===== src/rtl/ecg_window_feeder.sv =====
// Frames a valid/ready ECG sample stream into NSAMP-sample windows for the
// arrhythmia core, sequences the core's reset and tracks completion/timeout.
module ecg_window_feeder #(
  parameter int BITSIZE = 16,
  parameter int NSAMP   = 10,
  parameter int HOP     = 10,
  parameter int TIMEOUT = 64
) (
  input  logic                       clk,
  input  logic                       reset,
  input  logic [BITSIZE-1:0]         s_data,
  input  logic                       s_valid,
  output logic                       s_ready,
  output logic [BITSIZE*NSAMP-1:0]   x,
  output logic                       core_reset,
  input  logic                       core_done,
  output logic                       win_done,
  output logic [15:0]                win_count,
  output logic                       timeout
);

  localparam int CW = $clog2(NSAMP + 1);
  localparam int WW = $clog2(TIMEOUT);

  typedef enum logic [1:0] {S_FILL, S_LAUNCH, S_WAIT} state_e;

  state_e                     state_q, state_d;
  logic [CW-1:0]              fill_cnt_q, fill_cnt_d, thresh;
  logic [WW-1:0]              wait_cnt_q, wait_cnt_d;
  logic                       primed_q, primed_d;
  logic [BITSIZE*NSAMP-1:0]   x_q, x_d;
  logic                       s_ready_q, s_ready_d;
  logic                       core_reset_q, core_reset_d;
  logic                       win_done_q, win_done_d;
  logic [15:0]                win_count_q, win_count_d;
  logic                       timeout_q, timeout_d;

  always_ff @(posedge clk) begin
    if (reset) begin
      state_q      <= S_FILL;
      fill_cnt_q   <= '0;
      wait_cnt_q   <= '0;
      primed_q     <= 1'b0;
      x_q          <= '0;
      s_ready_q    <= 1'b0;
      core_reset_q <= 1'b1;
      win_done_q   <= 1'b0;
      win_count_q  <= '0;
      timeout_q    <= 1'b0;
    end else begin
      state_q      <= state_d;
      fill_cnt_q   <= fill_cnt_d;
      wait_cnt_q   <= wait_cnt_d;
      primed_q     <= primed_d;
      x_q          <= x_d;
      s_ready_q    <= s_ready_d;
      core_reset_q <= core_reset_d;
      win_done_q   <= win_done_d;
      win_count_q  <= win_count_d;
      timeout_q    <= timeout_d;
    end
  end

  always_comb begin
    state_d      = state_q;
    fill_cnt_d   = fill_cnt_q;
    wait_cnt_d   = wait_cnt_q;
    primed_d     = primed_q;
    x_d          = x_q;
    s_ready_d    = s_ready_q;
    core_reset_d = core_reset_q;
    win_done_d   = 1'b0;
    win_count_d  = win_count_q;
    timeout_d    = timeout_q;
    // After the first window only HOP fresh samples are needed.
    thresh       = primed_q ? CW'(HOP) : CW'(NSAMP);

    case (state_q)
      S_FILL: begin
        s_ready_d    = 1'b1;
        core_reset_d = 1'b1;
        if (s_valid && s_ready_q) begin
          x_d = {x_q[BITSIZE*(NSAMP-1)-1:0], s_data};
          if (fill_cnt_q + CW'(1) == thresh) begin
            state_d    = S_LAUNCH;
            primed_d   = 1'b1;
            fill_cnt_d = '0;
            s_ready_d  = 1'b0;
          end else begin
            fill_cnt_d = fill_cnt_q + CW'(1);
          end
        end
      end
      S_LAUNCH: begin
        // Core stays in reset this cycle while x is already final.
        state_d      = S_WAIT;
        wait_cnt_d   = '0;
        core_reset_d = 1'b0;
        s_ready_d    = 1'b0;
      end
      S_WAIT: begin
        if (core_done) begin
          win_done_d   = 1'b1;
          win_count_d  = win_count_q + 16'd1;
          state_d      = S_FILL;
          core_reset_d = 1'b1;
          s_ready_d    = 1'b1;
        end else if (wait_cnt_q == WW'(TIMEOUT - 1)) begin
          timeout_d    = 1'b1;
          state_d      = S_FILL;
          core_reset_d = 1'b1;
          s_ready_d    = 1'b1;
        end else begin
          wait_cnt_d   = wait_cnt_q + WW'(1);
        end
      end
      default: begin
        state_d = S_FILL;
      end
    endcase
  end

  assign s_ready    = s_ready_q;
  assign x          = x_q;
  assign core_reset = core_reset_q;
  assign win_done   = win_done_q;
  assign win_count  = win_count_q;
  assign timeout    = timeout_q;

endmodule


===== config.mk =====
export PLATFORM = asap7
export DESIGN_NAME = ecg_window_feeder
export DESIGN_NICKNAME = d
export VERILOG_FILES = /design/src/rtl/ecg_window_feeder.sv
export SDC_FILE = /design/constraint.sdc
export NUM_CORES = 1
export LEC_CHECK = 0
export ABC_AREA = 1
export BUFFER_PORTS_ARGS = -buffer_cell BUFx2_ASAP7_75t_R
export CAP_MARGIN = 20
export CORE_AREA = 1.5 1.5 15.7 15.9
export CORNER = TC
export DETAILED_ROUTE_END_ITERATION = 10
export DIE_AREA = 0 0 17.2 17.4
export GPL_ROUTABILITY_DRIVEN = 0
export HOLD_SLACK_MARGIN = 6.0
export PLACE_DENSITY = 0.95
export SLEW_MARGIN = 20
export SYNTH_ARGS = -nofsm -noshare
export SYNTH_HDL_FRONTEND = slang
export SYNTH_SLANG_ARGS = --single-unit

===== constraint.sdc =====
# times in ps, capacitances in fF
create_clock -name clk -period 560 [get_ports clk]
set_input_delay 56 -clock clk [delete_from_list [all_inputs] [get_ports clk]]
set_output_delay 56 -clock clk [all_outputs]
set_load 0.5 [all_outputs]

==> results of run 1 <==
==> through the flow <==
step / cell area, sq um / util (%)
floorplan: 115.7 / -
global placement: 128.9 / 64.91
detailed placement: 128.9 / 64.91
CTS: 134.7 / 67.80
global route: 136.6 / 68.79
finish: 136.6 / 68.79
==> sequential cells by signal, summed over array words and instances, names as in the netlist <==
signal,cells
wait_cnt_q,6
core_reset,1
win_done,1
timeout,1
state_q,2
x,160
s_ready,1
fill_cnt_q,4
win_count,16
==> final cells by class <==
type	instances	share of cell area, %
Timing Repair Buffer	221	12.51
Tap cell	104	2.219
Multi-Input combinational cell	450	33.57
Sequential cell	192	40.97
Clock buffer	26	3.905
Inverter	201	6.541
Clock inverter	4	0.2881
==> critical path, delay by kind of cell, from the launching register on <==
| kind | cells | cell delay [ps] |
|---|---|---|
| buffers and inverters | 2 | 103 |
| AO/OA/AOI/OAI | 2 | 66 |
| flip-flops | 1 | 82 |
| AND/OR/NAND/NOR | 2 | 54 |
==> cells by family after synthesis <==
kind of cell,after synthesis,synth area share [%]
compound gates,360,32.03
xor+xnor,1,0.1387
buf+inv,257,11.94
flops,192,48.41
simple gates,89,7.488
==> report_power, final <==
| part | switching [mW] | internal [mW] | leakage (nW) | total (mW) |
|---|---|---|---|---|
| Combinational | 0.0592 | 0.0691 | 79.7 | 0.128 |
| Clock | 0.145 | 0.201 | 8.45 | 0.347 |
| Sequential | 0.00625 | 0.433 | 42.9 | 0.439 |
| Total | 0.211 | 0.704 | 131 | 0.915 |
==> placed cells by master, fill, tap and decap left out, drive strengths merged, types with 2 or more instances in the layout <==
master,n
AND3,12
INV,205
OR2,3
OR3,2
AOI21,10
DFFHQN,192
OAI21,9
AND4,2
OA21,327
BUF,247
AO21,11
NAND2,25
AND2,8
NAND3,5
AOI211,2
OR4,2
NOR2,29
==> what timing repair did <==
action / in CTS / in global routing
setup buffers: 0 / 0
endpoints found under the hold margin: 0 / 15
hold buffers: 0 / 15
==> final timing paths <==
path / from / to / depth (start not counted)
max: state_q[0] / x[75] / 6
min: reset / win_count[5] / 2
min reg2reg: fill_cnt_q[2] / fill_cnt_q[2] / 1
max reg2reg: state_q[0] / x[75] / 6
==> layer usage <==
| layer | wire, um | GRT usage, % | vias up |
|---|---|---|---|
| M1 | - | - | 3207 |
| M2 | 949 | 23.08 | 4418 |
| M3 | 1147 | 18.22 | 635 |
| M4 | 321 | 3.940 | 136 |
| M5 | 107 | 3.143 | 0 |
| M6 | 0 | 0 | 0 |
| M7 | 0 | 0 | - |
==> run metrics, run 1 <==
cts repair resizes=0; CP max FO=84; Avg Cell Area, Syn=0.1287 sq um; Req. time, crit path=631 ps; GRT Total Usage=9.851%; root buffer cell=BUFx4; area grow syn2layout=18.14%; Routed WL per cell=2.109 um; Initial Util=58.23%; largest area contributor in the netlist=DFFHQNx1; CP max-delay cell=DFFHQNx1; final setup margin=190.4 ps; CTS sink count=192; htree depth=4; final worst clock skew=between 6 and 7 ps; final setup violation count=0; Final Power=914.6 uW; area of the multi-input gates=45.87 sq um; Synth top area share=48.41%; CP Capture Type=register; Post-DP HPWL=1796 um; Pre-antenna DRT Iters=2; FILL cells=about 900; Hold Path Class=input pin to register; worst skew pair latency=86 ps; top cells by area, synth=DFFHQNx1, OA21x2, INVx1, BUFx2, NOR2x1; crit path launch type=register; Setup TNS=0 ps; Port-buffer cells=199; row cnt=52; DIE AREA=about 300 sq um; Final Hold Fails=0; fin nets=roughly 1100; WHS=9.265 ps; Iter 0 DRT Violations=248; cells along the critical path=AND2x4 > NAND3x2 > BUFx6f > BUFx24 > OA21x2 > OA21x2; # IOs=200; core area=198.6 sq um; post-synthesis cell area=115.7 sq um; vias in the first global route=7281; Worst VDD drop=2896 uV; grt ovf=0; Worst path max stage delay=82 ps; Synth Register Bits=192; largest net degree at the start of global routing=164; PwrDens=about 6700 nW/um^2; Setup CP Type=register to register; fin crit period=369.6 ps; Via Count=about 8400; n_diodes=0; drt total wl=2526 um; Worst Path Arrival=between 400 and 500 ps; Synth cell types=27; Lkg Pwr=131.1 nW; die extent in y=17.40 um; residual DRC count=0; Peak Freq=2.706 GHz; Final Cycle Share=between 60% and 70%; dpl ws=around 220 ps; via/cell ratio=7.008; CP dominant cell by count=OA21x2; CTS tree=built; Tightest Pin Transition=220.3 ps; cell with the most instances after synthesis=OA21x2; storage element area=55.99 sq um; first-pass GRT wire length=3804 um; Synth Instances=899; Max clock buf depth=2; RSZ-0062 raised after global routing=no; status=finished, final reports clean; Finished Layout Cells=about 1200; ys flop type=DFFHQNx1; layout cell share with drive strength beyond 1=54.66%; maxcap violations=0; number of placed instances, taps included=1151; Post-DRT Antenna Nets=0; die width=roughly 17 um; FFs w/ async S/R, synth=0%; number of max-slew violations in the final report=0; CTS buffer count=17; Syn Nets=919; Syn. warnings=1; post-synthesis sequential area ratio=48.41%; worst relative slew slack=31.16%; r2r setup slk=190 ps; clock slew at reported path FFs=17 ps; commonest cells in the netlist=OA21x2, INVx1, DFFHQNx1
No activity file was read; power rests on OpenSTA's default activity.
==> run 2: changes to the inputs <==
--- a/config.mk
+++ b/config.mk
@@ -8,13 +8,13 @@
 export ABC_AREA = 1
 export BUFFER_PORTS_ARGS = -buffer_cell BUFx2_ASAP7_75t_R
 export CAP_MARGIN = 20
-export CORE_AREA = 1.5 1.5 15.7 15.9
+export CORE_AREA = 1.5 1.5 16.9 17.1
 export CORNER = TC
 export DETAILED_ROUTE_END_ITERATION = 10
-export DIE_AREA = 0 0 17.2 17.4
+export DIE_AREA = 0 0 18.4 18.6
 export GPL_ROUTABILITY_DRIVEN = 0
 export HOLD_SLACK_MARGIN = 6.0
-export PLACE_DENSITY = 0.95
+export PLACE_DENSITY = 0.87
 export SLEW_MARGIN = 20
 export SYNTH_ARGS = -nofsm -noshare
 export SYNTH_HDL_FRONTEND = slang
==> constraint.sdc (replaced) <==
# times in ps, capacitances in fF
create_clock -name clk -period 320 [get_ports clk]
set_input_delay 32 -clock clk [delete_from_list [all_inputs] [get_ports clk]]
set_output_delay 32 -clock clk [all_outputs]
set_load 0.5 [all_outputs]
==> run 2 against run 1 <==
Compared with the run above:
- power rose by 73%
- worst setup slack got worse by 220 ps
- register-to-register slack worse by 220 ps
- sequential share of layout area decreased by 0.90 points
- sequential power grew 75%
- clock-buffer cell count fell by 6
- via count is 1.0% higher
- global-route usage is 0.82 points lower
- largest cell class unchanged
- clock skew up 4.0 ps
- critical path depth down 1
- final cell count rose by 3.3%
- utilization shrank 9.6 points
- critical endpoint is now x[101]
- the flow now finishes with violations (setup timing)
==> run metrics, run 2 (synthesis gave the netlist of run 1 again) <==
via/cell ratio=6.850; row cnt=57; Req. time, crit path=393 ps; Final Hold Fails=0; WHS=11.72 ps; number of placed instances, taps included=1169; Setup CP Type=register to register; die extent in y=18.60 um; Worst R2R End=x[101]; worst relative slew slack=0.7087%; Final Power=between 1.5 and 2 mW; Reg2Reg Depth=5; final setup margin=-32.71 ps; CTS sink count=192; vias in the first global route=~7600; internal power=1.160 mW; n_diodes=0; residual DRC count=0; r2r setup slk=-33 ps; Worst Hold End=state_q[0]; Flop pwr share=48.6%; Max clock buf depth=2; root buffer cell=BUFx4; fin nets=1131; worst skew pair latency=between 80 and 90 ps; Port-buffer cells=199; core area=236.0 sq um; Post-DRT Antenna Nets=0; max FFs per register=160; combinational share of power=14.4%; Iter 0 DRT Violations=196; largest net degree at the start of global routing=approximately 120; crit path launch type=register; hold_sp=s_valid; maxcap violations=0; switching share of total power=26.47%; CP max FO=~120; # IOs=200; DIE AREA=342.2 sq um; final setup violation count=72; grt ovf=0; Tightest Pin Transition=317.7 ps; commonest non-fill, non-tap cell in the layout=OA21x2; post-route cell area=139.7 sq um; failing checks=setup timing; GRT Total Usage=under 10%; CP Capture Type=register; cts repair resizes=0; Min-Delay Path Depth=5; Initial Util=about half; CTS tree=built; Setup TNS=-1604 ps; Routed WL per cell=2.085 um; status=complete, but fails checks; layout cell share with drive strength beyond 1=~56%; Worst Path Arrival=426 ps; number of max-slew violations in the final report=0; Via Count=between 8000 and 9000; Finished Layout Cells=1238; Clock power frac=a little under two fifths; clock slew at reported path FFs=18 ps; worst r2r src=state_q[0]; area grow syn2layout=20.80%; Worst VDD drop=4732 uV; htree depth=4; Switch Pwr=417.8 uW; Hold Path Class=input pin to register; Peak Freq=2.835 GHz; Final Cycle Share=110.2%; drt total wl=2581 um; first-pass GRT wire length=3995 um; final worst clock skew=10.12 ps; fin crit period=352.7 ps; CTS buffer count=17; RSZ-0062 raised after global routing=no; DP Area=130.5 sq um; PwrDens=11300 nW/um^2; Post-DP HPWL=1881 um; commonest cells after routing, fill and taps aside=OA21x2, BUFx2, INVx1; die width=around 18 um; Pre-antenna DRT Iters=4; Lkg Pwr=132.3 nW
[run 2: changes by cell type in the layout (fill, tap and decap cells not counted), moves of 2 or more]
cell and delta:
BUFx24 -5, CKINVDCx8 +3, BUFx2 +19, BUFx10 +4
BUFx6f +3, BUFx3 +2
[run 2: power groups by stage]
stage / Combinational [mW] / Sequential [mW] / Clock [mW]
after floorplan: 0.160 / 0.792 / 0
after global placement: 0.218 / 0.792 / 0
after detailed placement: 0.219 / 0.793 / 0
after CTS: 0.228 / 0.767 / 0.588
after global routing: 0.240 / 0.767 / 0.607
final: 0.228 / 0.767 / 0.584
[run 2: worst max-delay path: stages, from the launching register on]
cell and delay [ps]:
DFFHQNx1 69, AND2x4 32, NAND3x2 19, BUFx10 34, OA21x2 61, OA21x2 23
[run 2: layout make-up]
| type | count | area (sq um) |
|---|---|---|
| clock buffer | 20 | 3.893 |
| clock inverter | 12 | 2.668 |
| fill | 1109 | 96.30 |
| inverter | 201 | 8.938 |
| multi-input combinational | 450 | 45.87 |
| sequential | 192 | 55.99 |
| tap | 114 | 3.324 |
| timing repair buffer | 249 | 19.04 |
[run 2: through the flow]
| stage | util [%] | setup slack [ps] |
|---|---|---|
| after floorplan | - | 85.22 |
| after global placement | 55.28 | 57.36 |
| after detailed placement | 55.28 | 52.67 |
| after CTS | 59.17 | 53.55 |
| after global routing | 59.20 | 21.60 |
| final | 59.20 | -32.71 |
[run 2: metal layers]
| metal | GRT usage, % | vias to the layer above | routed length, um |
|---|---|---|---|
| M3 | 18.12 | 551 | 1216 |
| M1 | - | 3265 | - |
| M5 | 2.387 | 0 | 99 |
| M2 | 20.35 | 4526 | 1003 |
| M7 | 0 | - | 0 |
| M6 | 0 | 0 | 0 |
| M4 | 3.240 | 138 | 262 |
[run 2: repair_timing]
action                    in CTS  in global routing
setup buffers                  0                  0
hold buffers                  36                  1
hold endpoints to repair      24                  2
[run 2: worst max-delay path by stage]
stage | end | start | depth (start not counted) | slack [ps]
after global routing | x[101] | state_q[0] | 5 | 22
final | x[101] | state_q[0] | 5 | -33
after detailed placement | x[156] | state_q[0] | 5 | 53
after floorplan | x[100] | state_q[0] | 8 | 85
after global placement | x[40] | state_q[0] | 5 | 57
after CTS | x[141] | state_q[0] | 5 | 54
==> run 3: changes to the inputs <==
--- a/config.mk
+++ b/config.mk
@@ -8,13 +8,14 @@
 export ABC_AREA = 1
 export BUFFER_PORTS_ARGS = -buffer_cell BUFx2_ASAP7_75t_R
 export CAP_MARGIN = 20
-export CORE_AREA = 1.5 1.5 16.9 17.1
+export CORE_AREA = 1.5 1.5 16.2 16.4
 export CORNER = TC
 export DETAILED_ROUTE_END_ITERATION = 10
-export DIE_AREA = 0 0 18.4 18.6
+export DIE_AREA = 0 0 17.7 17.9
 export GPL_ROUTABILITY_DRIVEN = 0
 export HOLD_SLACK_MARGIN = 6.0
-export PLACE_DENSITY = 0.87
+export PLACE_DENSITY = 0.9
+export REMOVE_ABC_BUFFERS = 1
 export SLEW_MARGIN = 20
 export SYNTH_ARGS = -nofsm -noshare
 export SYNTH_HDL_FRONTEND = slang
==> constraint.sdc (replaced) <==
# times in ps, capacitances in fF
create_clock -name clk -period 390 [get_ports clk]
set_input_delay 39 -clock clk [delete_from_list [all_inputs] [get_ports clk]]
set_output_delay 39 -clock clk [all_outputs]
set_load 0.5 [all_outputs]
==> run 3 against run 2 <==
Compared with the run above:
- the run now ends clean
- final cell count down 0.65%
- worst hold slack improved by 5.9 ps
- global-route usage down 0.34 points
- die area decreased by 7.4%
==> run metrics, run 3 (synthesis gave the netlist of run 1 again) <==
DP Area=between 100 and 150 sq um; GRT busiest layer=M3; hold_sp=core_done; FILL cells=roughly 1000; Hold Path Class=input pin to register; M3 WL=1210 um; row cnt=between 50 and 60; CP dominant cell by count=OA21x2; # IOs=200; status=finished, final reports clean; Initial Util=54.01%; core area=approximately 210 sq um; M4 Usage GRT=2.706%; Setup CP Type=register to register; Req. time, crit path=460 ps; maxcap violations=0; M4 wirelength from detailed routing=174 um; area grow syn2layout=20.80%; CTS tree=built; Final Hold Fails=0; CTS buffer count=17; Max clock buf depth=2; crit path launch type=register; largest net degree at the start of global routing=164; Worst VDD drop=3316 uV; CP bufs+invs=1; DIE AREA=316.8 sq um; n_diodes=0; Final Power=1.341 mW; worst relative slew slack=16.99%; crit-path leading delay family=flip-flops; drt total wl=2343 um; vias in the first global route=7538; CP max-delay cell=DFFHQNx1; dpl ws=roughly 90 ps; storage element area=55.99 sq um; Flop pwr share=46.9%; Peak Freq=2.793 GHz; post-route cell area=139.7 sq um; Worst path max stage delay=a little over 80 ps; combinational share of power=13.6%; die width=17.70 um; Setup TNS=0 ps; via/cell ratio=roughly 6.6; final setup violation count=0; final worst clock skew=6.584 ps; number of max-slew violations in the final report=0; PwrDens=9599 nW/um^2; Switch Pwr=approximately 340 uW; M3 usage=18.73%; internal power=~1 mW; Post-DRT Antenna Nets=0; CP Launch Point=state_q[0]; root buffer cell=BUFx4; Iter 0 DRT Violations=201; residual DRC count=0; number of placed instances, taps included=around 1200; Final Util=65.24%; fin nets=1129; grt ovf=0; area of the multi-input gates=45.87 sq um; cells along the critical path=AND2x4 > NAND3x2 > BUFx10 > OA21x2 > OA21x2; RSZ-0062 raised after global routing=no; htree depth=4; setup repair bufs after CTS=0; layout cell share with drive strength beyond 1=between 50% and 60%; GRT Total Usage=8.690%; first-pass GRT wire length=roughly 3700 um; DRT M2 WL=roughly 860 um; CTS sink count=192; clock slew at reported path FFs=a little under 20 ps; worst r2r src=state_q[0]; die extent in y=17.90 um; commonest non-fill, non-tap cell in the layout=OA21x2; Routed WL per cell=1.905 um; max FFs per register=160; Worst Path Arrival=428 ps; fin crit period=358.0 ps; CP Capture Type=register; worst skew pair latency=85 ps; CP max FO=around 160; switching share of total power=around a quarter; final setup margin=31.96 ps; WHS=17.64 ps; commonest cells after routing, fill and taps aside=OA21x2, BUFx2, INVx1; Via Count=roughly 8200; Post-DP HPWL=1629 um; Final Cycle Share=91.81%; Finished Layout Cells=1230; Port-buffer cells=199; Tightest Pin Transition=265.6 ps; Pre-antenna DRT Iters=3; Lkg Pwr=between 100 and 150 nW; Clock power frac=between 30% and 40%; M2 GRT Util=18.06%
[run 3: cell count changes in the layout (fill, tap and decap cells not counted), moves of 2 or more]
cell and delta:
CKINVDCx8 -3, INVx3 +2, INVx5 -2, BUFx10 -4, BUFx24 +3
[run 3: final timing paths]
kind / end / slack [ps] / cells past startpoint
setup / recovery: x[112] / 32 / 5
hold / removal: win_done / 18 / 4
setup reg to reg: x[112] / 32 / 5
hold reg to reg: fill_cnt_q[2] / 53 / 1
[run 3: metal layers]
metal	up-vias	part of all wire, %
M1	3261	-
M4	148	7.4
M2	4305	37
M3	457	52
M6	0	0
M5	0	4.2
M7	-	0
[run 3: cell type report]
class                           count  area share [%]
Multi-Input combinational cell    450           32.83
Timing Repair Buffer              247           13.34
Tap cell                          108           2.254
Inverter                          201           6.397
Clock inverter                     12           1.764
Clock buffer                       20           3.350
Sequential cell                   192           40.07
[run 3: power groups by stage]
stage                     Clock (mW)  Combinational (mW)  Sequential, mW
after CTS                      0.532               0.183           0.630
final                          0.530               0.183           0.629
after global routing           0.550               0.192           0.629
after global placement             0               0.174           0.650
after floorplan                    0               0.144           0.650
after detailed placement           0               0.176           0.651
[run 3: timing repair]
| item | 4_1_cts | 5_1_grt |
|---|---|---|
| hold buffers | 33 | 4 |
| resized for setup | 0 | 0 |
| endpoints found under the hold margin | 24 | 4 |
[run 3: worst min-delay path, stage by stage]
cell and delay (ps):
BUFx2 15, BUFx2 21, NAND3x2 27, NOR2x1 13
